`src/rtl/decoder_2.sv`:
```
// Registered binary-to-one-hot decoder with enable, out-of-range flag and valid flag.
// Optional valid-decode hit counter when DECODER_2_HITCNT_EN is defined.
module decoder_2 #(
  parameter int IN_W    = 3,
  parameter int OUT_W   = 8,
  parameter bit ACT_LOW = 1'b0
) (
  input  logic             clk,
  input  logic             rst_n,
  input  logic             en,
  input  logic [IN_W-1:0]  x,
  output logic [OUT_W-1:0] D,
  output logic             vld,
  output logic             err
`ifdef DECODER_2_HITCNT_EN
  ,
  output logic [15:0]      hit_cnt,
  output logic             hit_ovf
`endif
);

  if (IN_W < 1 || IN_W > 6) begin : g_bad_in_w
    $error("decoder_2: IN_W must be in 1..6");
  end
  if (OUT_W < 1 || OUT_W > (1 << IN_W)) begin : g_bad_out_w
    $error("decoder_2: OUT_W must satisfy 1 <= OUT_W <= 2**IN_W");
  end

  // XOR mask that turns the active-high one-hot word into the output polarity
  localparam logic [OUT_W-1:0] D_IDLE = {OUT_W{ACT_LOW}};

  logic [31:0]      x_ext;
  logic             in_range;
  logic [OUT_W-1:0] hot;
  logic             vld_nxt;
  logic             err_nxt;

  assign x_ext = 32'(x);

  always_comb begin
    in_range = (x_ext < 32'(OUT_W));
    hot      = '0;
    for (int i = 0; i < OUT_W; i++) begin
      hot[i] = en && (x_ext == 32'(i));
    end
    vld_nxt  = en && in_range;
    err_nxt  = en && !in_range;
  end

  always_ff @(posedge clk or negedge rst_n) begin
    if (!rst_n) begin
      D   <= D_IDLE;
      vld <= 1'b0;
      err <= 1'b0;
    end else begin
      D   <= hot ^ D_IDLE;
      vld <= vld_nxt;
      err <= err_nxt;
    end
  end

`ifdef DECODER_2_HITCNT_EN
  // Counts edges that load vld=1; overflow flag latches once the count pins at max
  always_ff @(posedge clk or negedge rst_n) begin
    if (!rst_n) begin
      hit_cnt <= 16'h0000;
      hit_ovf <= 1'b0;
    end else if (vld_nxt && hit_cnt != 16'hFFFF) begin
      hit_cnt <= hit_cnt + 16'h0001;
      if (hit_cnt == 16'hFFFE) begin
        hit_ovf <= 1'b1;
      end
    end
  end
`endif

endmodule

```
`config.mk`:
```
export PLATFORM = asap7
export DESIGN_NAME = decoder_2
export DESIGN_NICKNAME = d
export VERILOG_FILES = /design/src/rtl/decoder_2.sv
export SDC_FILE = /design/constraint.sdc
export NUM_CORES = 1
export LEC_CHECK = 0
export BUFFER_PORTS_ARGS = -buffer_cell BUFx4_ASAP7_75t_R
export CELL_PAD_IN_SITES_DETAIL_PLACEMENT = 0
export CELL_PAD_IN_SITES_GLOBAL_PLACEMENT = 1
export CORE_AREA = 1 1 5.1 5.3
export CORNER = TC
export DETAILED_ROUTE_END_ITERATION = 10
export DIE_AREA = 0 0 6.1 6.3
export GPL_TIMING_DRIVEN = 0
export PLACE_DENSITY = 0.7
export SLEW_MARGIN = 20
export SYNTH_ARGS = -nofsm -noshare
export SYNTH_HDL_FRONTEND = slang
export SYNTH_SLANG_ARGS = --single-unit
```
`constraint.sdc`:
```
# times in ps, capacitances in fF
create_clock -name clk -period 180 [get_ports clk]
set_input_delay 36 -clock clk [delete_from_list [all_inputs] [get_ports clk]]
set_output_delay 36 -clock clk [all_outputs]
set_load 10 [all_outputs]
```
Yosys cells after proc, flatten, opt, wreduce, memory -nomap -nowiden:

Cells that the tools add are included.

* magnitude comparators: 1
* equal/unequal tests: 7
* reductions and logical operators: 12

Operators by type and width (number)
* $logic_not A32 Y1: 1
* $eq A3 B3 Y1 const B: 4
* $logic_and A1 B1 Y1: 10
* $eq A3 B2 Y1 const B: 2
* $lt A3 B4 Y1 const B: 1
* $eq A3 B1 Y1 const B: 1
* $logic_not A1 Y1: 1

* register bits: 10
* input bits: 6

Depth between registers and ports, before layout:

Gate-level depths: netlist (run 1).

* depth in word-level cells: 3
* depth in mapped cells: 2
* depth with buffers taken out: 2

Worst setup path after synthesis (run 1):

No wires, ideal clock.

* kind: register to output
* start point: reg D[0]
* end point: out D[0]
* arrival time: 99.0 ps
* data required time: 144.0 ps
* setup slack: 45.0 ps
* cell stages (with the launch flop): 2
* buffers on the path: 0
* cells stage by stage: DFFASRHQNx1 -> INVx1

RTL lines
* start, declared: RTL line 12 `output logic [OUT_W-1:0] D,`
* start signal, assigned: RTL line 56 `D <= hot ^ D_IDLE;`

No word-level cell between the ends.

Worst setup path after layout (run 1):

* start point: reg D[7]
* end point: out D[7]

No word-level cell between the ends.

==> flow_summary_export.csv, run 1 <==
group,metric,value,unit
global_route,grt_pass1_vias,347,
power,max-vdd-ir-drop,3.170,mV
drt,detail-route-antenna-nets,0,
timing,whs,10.52,ps
place,post-dp-hpwl,60.80,um
drt,drt_pass1_iterations,2,
power,p_per_area,12450,mW/mm2
power,power.total,0.1029,mW
place,io_buffers,14,
synthesis,synth.avg_cell_area,0.1555,um2
synthesis,syn_area,5.132,um2
worst_setup_path,crit_family,"flip-flops",
synthesis,synth.top_cells.by_area,"DFFASRHQNx1, AND4x2, INVx1",
timing,fmax,5698,MHz
worst_setup_path,crit_path_cell_trace,"INVx1, BUFx4",
timing,min_period,175.5,ps
synthesis,synth_top_area_share,66.48,%
clock_network,cts-buffers-inserted,3,
clock_network,clockBufferDepth,2,
floorplan,design.die.area,38.43,um2
global_route,grt_usage,2.916,%
clock_network,cts-root-buf,"BUFx2",
synthesis,synth_seq_area_share,66.48,%
clock_network,cts_tree,"done",
cells_and_area,n_antenna_cell,0,
floorplan,die_width,6.100,um
floorplan,io_pins,16,
flow_run,cap_viol_max_count,0,
floorplan,start_util,31.29,%
drt,drt_iter0_drc,1,
cells_and_area,area_delta_synth_final,61.08,%
synthesis,synth_top_flop_cell,"DFFASRHQNx1",
timing,rsz0062_at_grt,"no",
worst_setup_path,worstPathArrival,140,ps
clock_network,clock-sinks,9,
synthesis,ys_ff_latch,9,
synthesis,async_flop_share,100.0,%
drt,wirelength,73,um
floorplan,dieHeight,6.300,um
timing,relSlewSlack,90.55,%
place,gp_congestion,0.4581,
drt,wl_per_cell,0.8111,um
synthesis,synth.largest_area_cell,"DFFASRHQNx1",
timing,fin_crit_sh,97.50,%
cells_and_area,finalInstanceArea,8.267,um2
clock_network,htree_levels,1,
timing,hold_viol_final,0,
worst_setup_path,cp_max_fo,1,
worst_hold_path,min_path_type,"primary input to async pin",
drt,vias,340,
power,leakagePower,5.904,nW
drt,drc,0,
worst_setup_path,crit_path_end_kind,"primary output",
synthesis,yosysWarnings,1,
timing,worst_slew_pin_slew,30.22,ps
global_route,grt_max_degree,10,
timing,setup_tns,0,ps
cells_and_area,layout-drive-gt1-share,50.00,%
worst_setup_path,max_stage_delay,56,ps
run_status,status,"complete, no violations",
worst_setup_path,critPathKind,"flip-flop to primary output",
place,dpl-instance-area,7.786,um2
timing,slew_viol_final,0,
clock_network,cts_setup_buffers,0,
worst_setup_path,required,144,ps
timing,setup-violations-final,0,
worst_setup_path,start_kind,"flip-flop",
synthesis,syn_inst,33,
synthesis,yosysUniqueCellTypes,11,
global_route,overflow,0,
clock_network,clk_pin_slew,17,ps
floorplan,core,16.40,um2
cells_and_area,nets,67,
floorplan,fp-row-count,15,
drt,viasPerCell,3.778,
worst_setup_path,cp_slowest_cell,"DFFASRHQNx1",
worst_setup_path,crit_buf_inv,2,
synthesis,synth_top_cells_by_count,"DFFASRHQNx1, INVx1, AND4x2, AND3x2, INVx2",
global_route,grt_pass1_wl,134,um
==> area by class of cell <==
class                           count  area, um2
Clock buffer                        4     0.2916
Timing Repair Buffer               15      1.618
Multi-Input combinational cell      9     0.9769
Buffer                              1    0.07290
Sequential cell                     9      3.412
Fill cell                          97      8.136
Tap cell                           30     0.8748
Inverter                           12     0.5832
Tie cell                           10     0.4374
==> flip-flops by register name, indices dropped and copies added (netlist names) <==
register  cells
vld           1
D             8
==> metrics by stage <==
stage / setup WS (ps) / cells / utilization, %
2_1_floorplan: 45.01 / 41 / -
3_3_place_gp: 47.35 / 85 / 47.47
3_5_place_dp: 46.27 / 85 / 47.47
4_1_cts: 2.520 / 90 / 49.69
5_1_grt: 0.05425 / 90 / 50.40
6_report: 4.495 / 90 / 50.40
==> layout by cell type (no fill, tap or decap), drive strengths merged <==
master	Yosys	layout
BUF	1	20
INV	12	12
DFFASRHQN	9	9
TIEHI	1	9
AND4	6	6
AND3	2	2
NOR2	1	1
TIELO	1	1
==> report_power, final <==
group | internal (mW) | switching, mW
combinational | 0.00780 | 0.0155
clock | 0.0224 | 0.0188
sequential | 0.0379 | 0.000467
total | 0.0682 | 0.0348
==> metal layers <==
layer	track usage [%]	share of wire, %	vias up	routed length (um)
M6	0	0	0	0
M4	2.523	21	9	15
M3	4.638	44	29	32
M2	4.807	27	161	20
M1	-	-	141	-
M5	2.829	6.8	0	5
M7	0	0	-	0
==> timing repair <==
item,CTS,global route
setup endpoints to repair,0,8
endpoints found under the hold margin,9,0
hold buffers,1,0
resized for setup,0,8
==> final timing paths <==
path,start,to,cells past startpoint
max,D[7],D[7],2
max in group asynchronous,rst_n,D[6],2
min,rst_n,D[7],2
min in group clk,en,vld,1
==> cells by family (layout without fill, tap and decap cells) <==
group | count (synthesis) | in the layout | synth area share (%)
flip-flops | 9 | 9 | 66.48
other | 2 | 10 | 1.705
AND/OR/NAND/NOR | 9 | 9 | 19.03
buffers and inverters | 13 | 32 | 12.78
(Power assumes the default switching activity.)
==> run 2, diff against run 1 <==
--- a/config.mk
+++ b/config.mk
@@ -13,7 +13,7 @@
 export DETAILED_ROUTE_END_ITERATION = 10
 export DIE_AREA = 0 0 6.1 6.3
 export GPL_TIMING_DRIVEN = 0
-export PLACE_DENSITY = 0.7
+export PLACE_DENSITY_LB_ADDON = 0.1
 export SLEW_MARGIN = 20
 export SYNTH_ARGS = -nofsm -noshare
 export SYNTH_HDL_FRONTEND = slang
==> flow_summary_export.csv, run 2 (synthesis results as in run 1) <==
group,metric,value,unit
run_status,status,"complete, no violations",
drt,wirelength,80,um
clock_network,htree_levels,1,
cells_and_area,seq_area,3.412,um2
cells_and_area,final_cells,90,
cells_and_area,nets,67,
clock_network,clockBufferDepth,2,
worst_setup_path,startpoint,"vld",
power,leakagePower,5.918,nW
global_route,overflow,0,
power,intPower,0.06815,mW
power,p_per_area,12490,mW/mm2
drt,drt_pass1_iterations,1,
place,dp.cells,85,
floorplan,core,16.40,um2
timing,min_period,176.2,ps
floorplan,die_width,6.100,um
worst_setup_path,critPathKind,"flip-flop to primary output",
timing,setup_tns,0,ps
global_route,grt_max_degree,10,
timing,relSlewSlack,90.45,%
cells_and_area,final.fill_count,95,
drt,wl_m2,26,um
clock_network,cts-root-buf,"BUFx2",
timing,setup-violations-final,0,
cells_and_area,n_antenna_cell,0,
timing,rsz0062_at_grt,"no",
timing,fin_crit_sh,97.86,%
drt,viasPerCell,3.933,
worst_setup_path,crit_path_end_kind,"primary output",
flow_run,cap_viol_max_count,0,
cells_and_area,layout-drive-gt1-share,50.00,%
place,io_buffers,14,
cells_and_area,multiInputGateArea,0.9769,um2
floorplan,fp-row-count,15,
power,power.total,0.1033,mW
floorplan,design.die.area,38.43,um2
clock_network,cts_tree,"done",
timing,slew_viol_final,0,
place,post-dp-hpwl,70.90,um
floorplan,dieHeight,6.300,um
timing,fmax,5677,MHz
worst_hold_path,min_path_type,"primary input to async pin",
power,combPwrFrac,22.7,%
power,switching_power,0.03513,mW
cells_and_area,largest_reg_flops,8,
place,gp_congestion,0.4707,
global_route,grt_usage,3.203,%
power,clockPowerShare,40.1,%
cells_and_area,top_register,"D",
drt,route.m4.wl,9,um
power,p_sw_share,34.01,%
floorplan,start_util,31.29,%
drt,drc,0,
cells_and_area,area_delta_synth_final,61.08,%
clock_network,cts-buffers-inserted,3,
timing,hold_viol_final,0,
drt,wl_m3,39,um
global_route,grt_pass1_wl,148,um
power,max-vdd-ir-drop,2.314,mV
worst_setup_path,worstPathArrival,140,ps
floorplan,io_pins,16,
clock_network,cts_setup_buffers,0,
clock_network,clk_pin_slew,17,ps
timing,worst_slew_pin_slew,30.55,ps
global_route,grt_pass1_vias,366,
cells_and_area,fin_util,50.40,%
power,p_seq_share,37.2,%
drt,vias,354,
worst_setup_path,start_kind,"flip-flop",
drt,wl_per_cell,0.8889,um
worst_setup_path,cp_max_fo,1,
cells_and_area,top_regs,"D (8), vld (1)",
drt,detail-route-antenna-nets,0,
clock_network,clock-sinks,9,
drt,drt_iter0_drc,0,
cells_and_area,final_cell_mix,"DFFASRHQNx1, TIEHIx1, INVx1",
worst_setup_path,required,144,ps
-- run 2: cell counts in the layout (fill, tap and decap cells not counted) --
No cell type changed its count.
-- run 2: worst max-delay path by stage --
stage            to  slack [ps]  depth (start not counted)
6_report        vld           4                          2
5_1_grt         vld        0.06                          2
4_1_cts         vld           2                          2
3_5_place_dp   D[7]          45                          2
3_3_place_gp   D[4]          47                          2
2_1_floorplan  D[0]          45                          1
-- run 2: worst max-delay path, stage by stage (launching register included) --
cell and delay (ps):
DFFASRHQNx1 56, INVx1 11, BUFx4 34
-- run 2: stage by stage --
| stage | hold WS, ps | worst slack (ps) | cell area [um2] |
|---|---|---|---|
| final | 10.48 | 3.847 | 8.267 |
| after global placement | 38.25 | 47.19 | 7.786 |
| after CTS | 10.16 | 2.113 | 8.150 |
| after global routing | 9.627 | 0.05618 | 8.267 |
| after floorplan | 14.84 | 45.01 | 5.482 |
| after detailed placement | 38.51 | 45.33 | 7.786 |
-- run 2: final cells by class --
class | instances | share of cell area (%)
multi-input combinational | 9 | 11.82
tap | 30 | 10.58
inverter | 12 | 7.055
tie | 10 | 5.291
timing repair buffer | 15 | 19.58
sequential | 9 | 41.27
clock buffer | 4 | 3.527
buffer | 1 | 0.8818
-- run 2: metal layers --
metal  global-route usage (%)  vias to the layer above  part of all wire [%]
M1                          -                      141                     -
M2                      5.411                      184                    33
M3                      6.184                       20                    49
M4                      2.638                        9                    11
M5                      1.632                        0                   6.3
M6                          0                        0                     0
M7                          0                        -                     0
-- run 2: power by group through the flow --
stage	Clock [mW]	Combinational [mW]	Sequential [mW]
final	0.0415	0.0235	0.0384
after global routing	0.0440	0.0245	0.0384
after CTS	0.0422	0.0232	0.0384
after detailed placement	0	0.0228	0.0393
after global placement	0	0.0226	0.0393
after floorplan	0	0.0130	0.0393
-- run 2: what timing repair did --
item                       CTS  global route
setup endpoints to repair    0             8
gates resized for setup      0             8
hold endpoints to repair     9             0
hold buffers                 1             0
==> run 3, diff against run 2 <==
--- a/config.mk
+++ b/config.mk
@@ -14,6 +14,7 @@
 export DIE_AREA = 0 0 6.1 6.3
 export GPL_TIMING_DRIVEN = 0
 export PLACE_DENSITY_LB_ADDON = 0.1
+export RECOVER_POWER = 50
 export SLEW_MARGIN = 20
 export SYNTH_ARGS = -nofsm -noshare
 export SYNTH_HDL_FRONTEND = slang
==> constraint.sdc (replaced) <==
# times in ps, capacitances in fF
create_clock -name clk -period 180 [get_ports clk]
set_input_delay 9 -clock clk [delete_from_list [all_inputs] [get_ports clk]]
set_output_delay 9 -clock clk [all_outputs]
set_load 10 [all_outputs]
==> flow_summary_export.csv, run 3 (synthesis results as in run 1) <==
group,metric,value,unit
floorplan,design.die.area,38.43,um2
place,post-dp-hpwl,70.90,um
timing,fmax,6681,MHz
floorplan,dieHeight,6.300,um
clock_network,clockBufferDepth,2,
cells_and_area,final_cell_mix,"BUFx4, INVx1, BUFx2",
clock_network,cts-root-buf,"BUFx2",
timing,worst_slew_pin_slew,38.81,ps
worst_setup_path,critPathKind,"flip-flop to primary output",
timing,rsz0062_at_grt,"no",
power,max-vdd-ir-drop,2.221,mV
clock_network,htree_levels,1,
drt,wl_per_cell,0.9053,um
flow_run,cap_viol_max_count,0,
drt,detail-route-antenna-nets,0,
cells_and_area,largest_reg_flops,8,
power,p_per_area,12330,mW/mm2
floorplan,io_pins,16,
timing,slew_viol_final,0,
cells_and_area,nets,72,
clock_network,clk_pin_slew,17,ps
drt,vias,367,
floorplan,die_width,6.100,um
clock_network,clock-sinks,9,
cells_and_area,top_regs,"D (8), vld (1)",
run_status,status,"complete, no violations",
place,gp_congestion,0.4707,
cells_and_area,layout-drive-gt1-share,50.77,%
cells_and_area,layout_commonest_cell,"BUFx4",
cells_and_area,top_register,"D",
global_route,grt_pass1_wl,159,um
timing,setup_tns,0,ps
drt,drt_iter0_drc,0,
timing,hold_viol_final,0,
global_route,grt_pass1_vias,390,
cells_and_area,n_antenna_cell,0,
worst_setup_path,crit_path_end_kind,"primary output",
timing,min_period,149.7,ps
floorplan,start_util,31.29,%
place,io_buffers,14,
worst_setup_path,worstPathArrival,141,ps
clock_network,cts-buffers-inserted,3,
worst_setup_path,required,171,ps
drt,drc,0,
clock_network,cts_tree,"done",
global_route,overflow,0,
worst_setup_path,start_kind,"flip-flop",
drt,viasPerCell,3.863,
worst_setup_path,cp_max_fo,1,
timing,setup-violations-final,0,
timing,whs,2.266,ps
floorplan,fp-row-count,15,
global_route,grt_max_degree,10,
global_route,grt_usage,3.376,%
drt,wirelength,86,um
power,leakagePower,5.957,nW
worst_hold_path,min_path_type,"primary input to flip-flop",
clock_network,cts_setup_buffers,0,
floorplan,core,16.40,um2
timing,fin_crit_sh,83.16,%
cells_and_area,area_delta_synth_final,65.35,%
drt,drt_pass1_iterations,1,
timing,relSlewSlack,87.87,%
-- run 3: changes by cell type in the layout (fill, tap and decap cells not counted) --
cell / previous run / this run
BUFx4f: 8 / 0
INVx2: 2 / 0
BUFx2: 6 / 11
BUFx4: 6 / 14
INVx1: 9 / 11
-- run 3: repair_timing --
item / in CTS / in global routing
hold buffers: 6 / 0
gates resized for setup: 0 / 0
hold endpoints to repair: 13 / 0
-- run 3: area by class of cell --
class,instances,area (um2)
Buffer,1,0.07290
Clock buffer,4,0.2916
Fill cell,95,7.917
Inverter,12,0.5540
Multi-Input combinational cell,9,0.9769
Sequential cell,9,3.412
Tap cell,30,0.8748
Tie cell,10,0.4374
Timing Repair Buffer,20,1.866
-- run 3: metal layers --
metal  routed length (um)  vias up  global-route usage, %
M7                      0        -                      0
M6                      0        0                      0
M5                      5        0                  1.632
M4                     11        9                  2.867
M3                     44       22                  6.835
M2                     26      185                  5.307
M1                      -      151                      -
-- run 3: critical path, stage by stage, from the launching register on --
cell         delay, ps
DFFASRHQNx1         56
INVx1               11
BUFx4               34
-- run 3: path summary, 6_finish.rpt --
| check | end | from | cells after the start | slack, ps |
|---|---|---|---|---|
| hold / removal | vld | en | 2 | 2 |
| setup / recovery | D[7] | D[7] | 2 | 30 |
| max in group asynchronous | D[1] | rst_n | 3 | 162 |
| min in group asynchronous | D[6] | rst_n | 3 | 4 |
-- run 3: report_power, final --
group          switching [mW]  internal (mW)
clock network          0.0191         0.0224
registers            0.000451         0.0379
logic                  0.0157        0.00902
total                  0.0353         0.0694
-- run 3: metrics by stage --
step                      power, mW  cells  setup WS (ps)  util, %  cell area [um2]
final                        0.1047     95          30.32    51.73            8.486
after global routing         0.1082     95          25.04    51.73            8.486
after detailed placement    0.06215     85          72.33    47.47            7.786
after CTS                    0.1056     95          29.11    51.91            8.515
after global placement      0.06191     85          74.19    47.47            7.786
after floorplan             0.05231     41          72.01        -            5.482
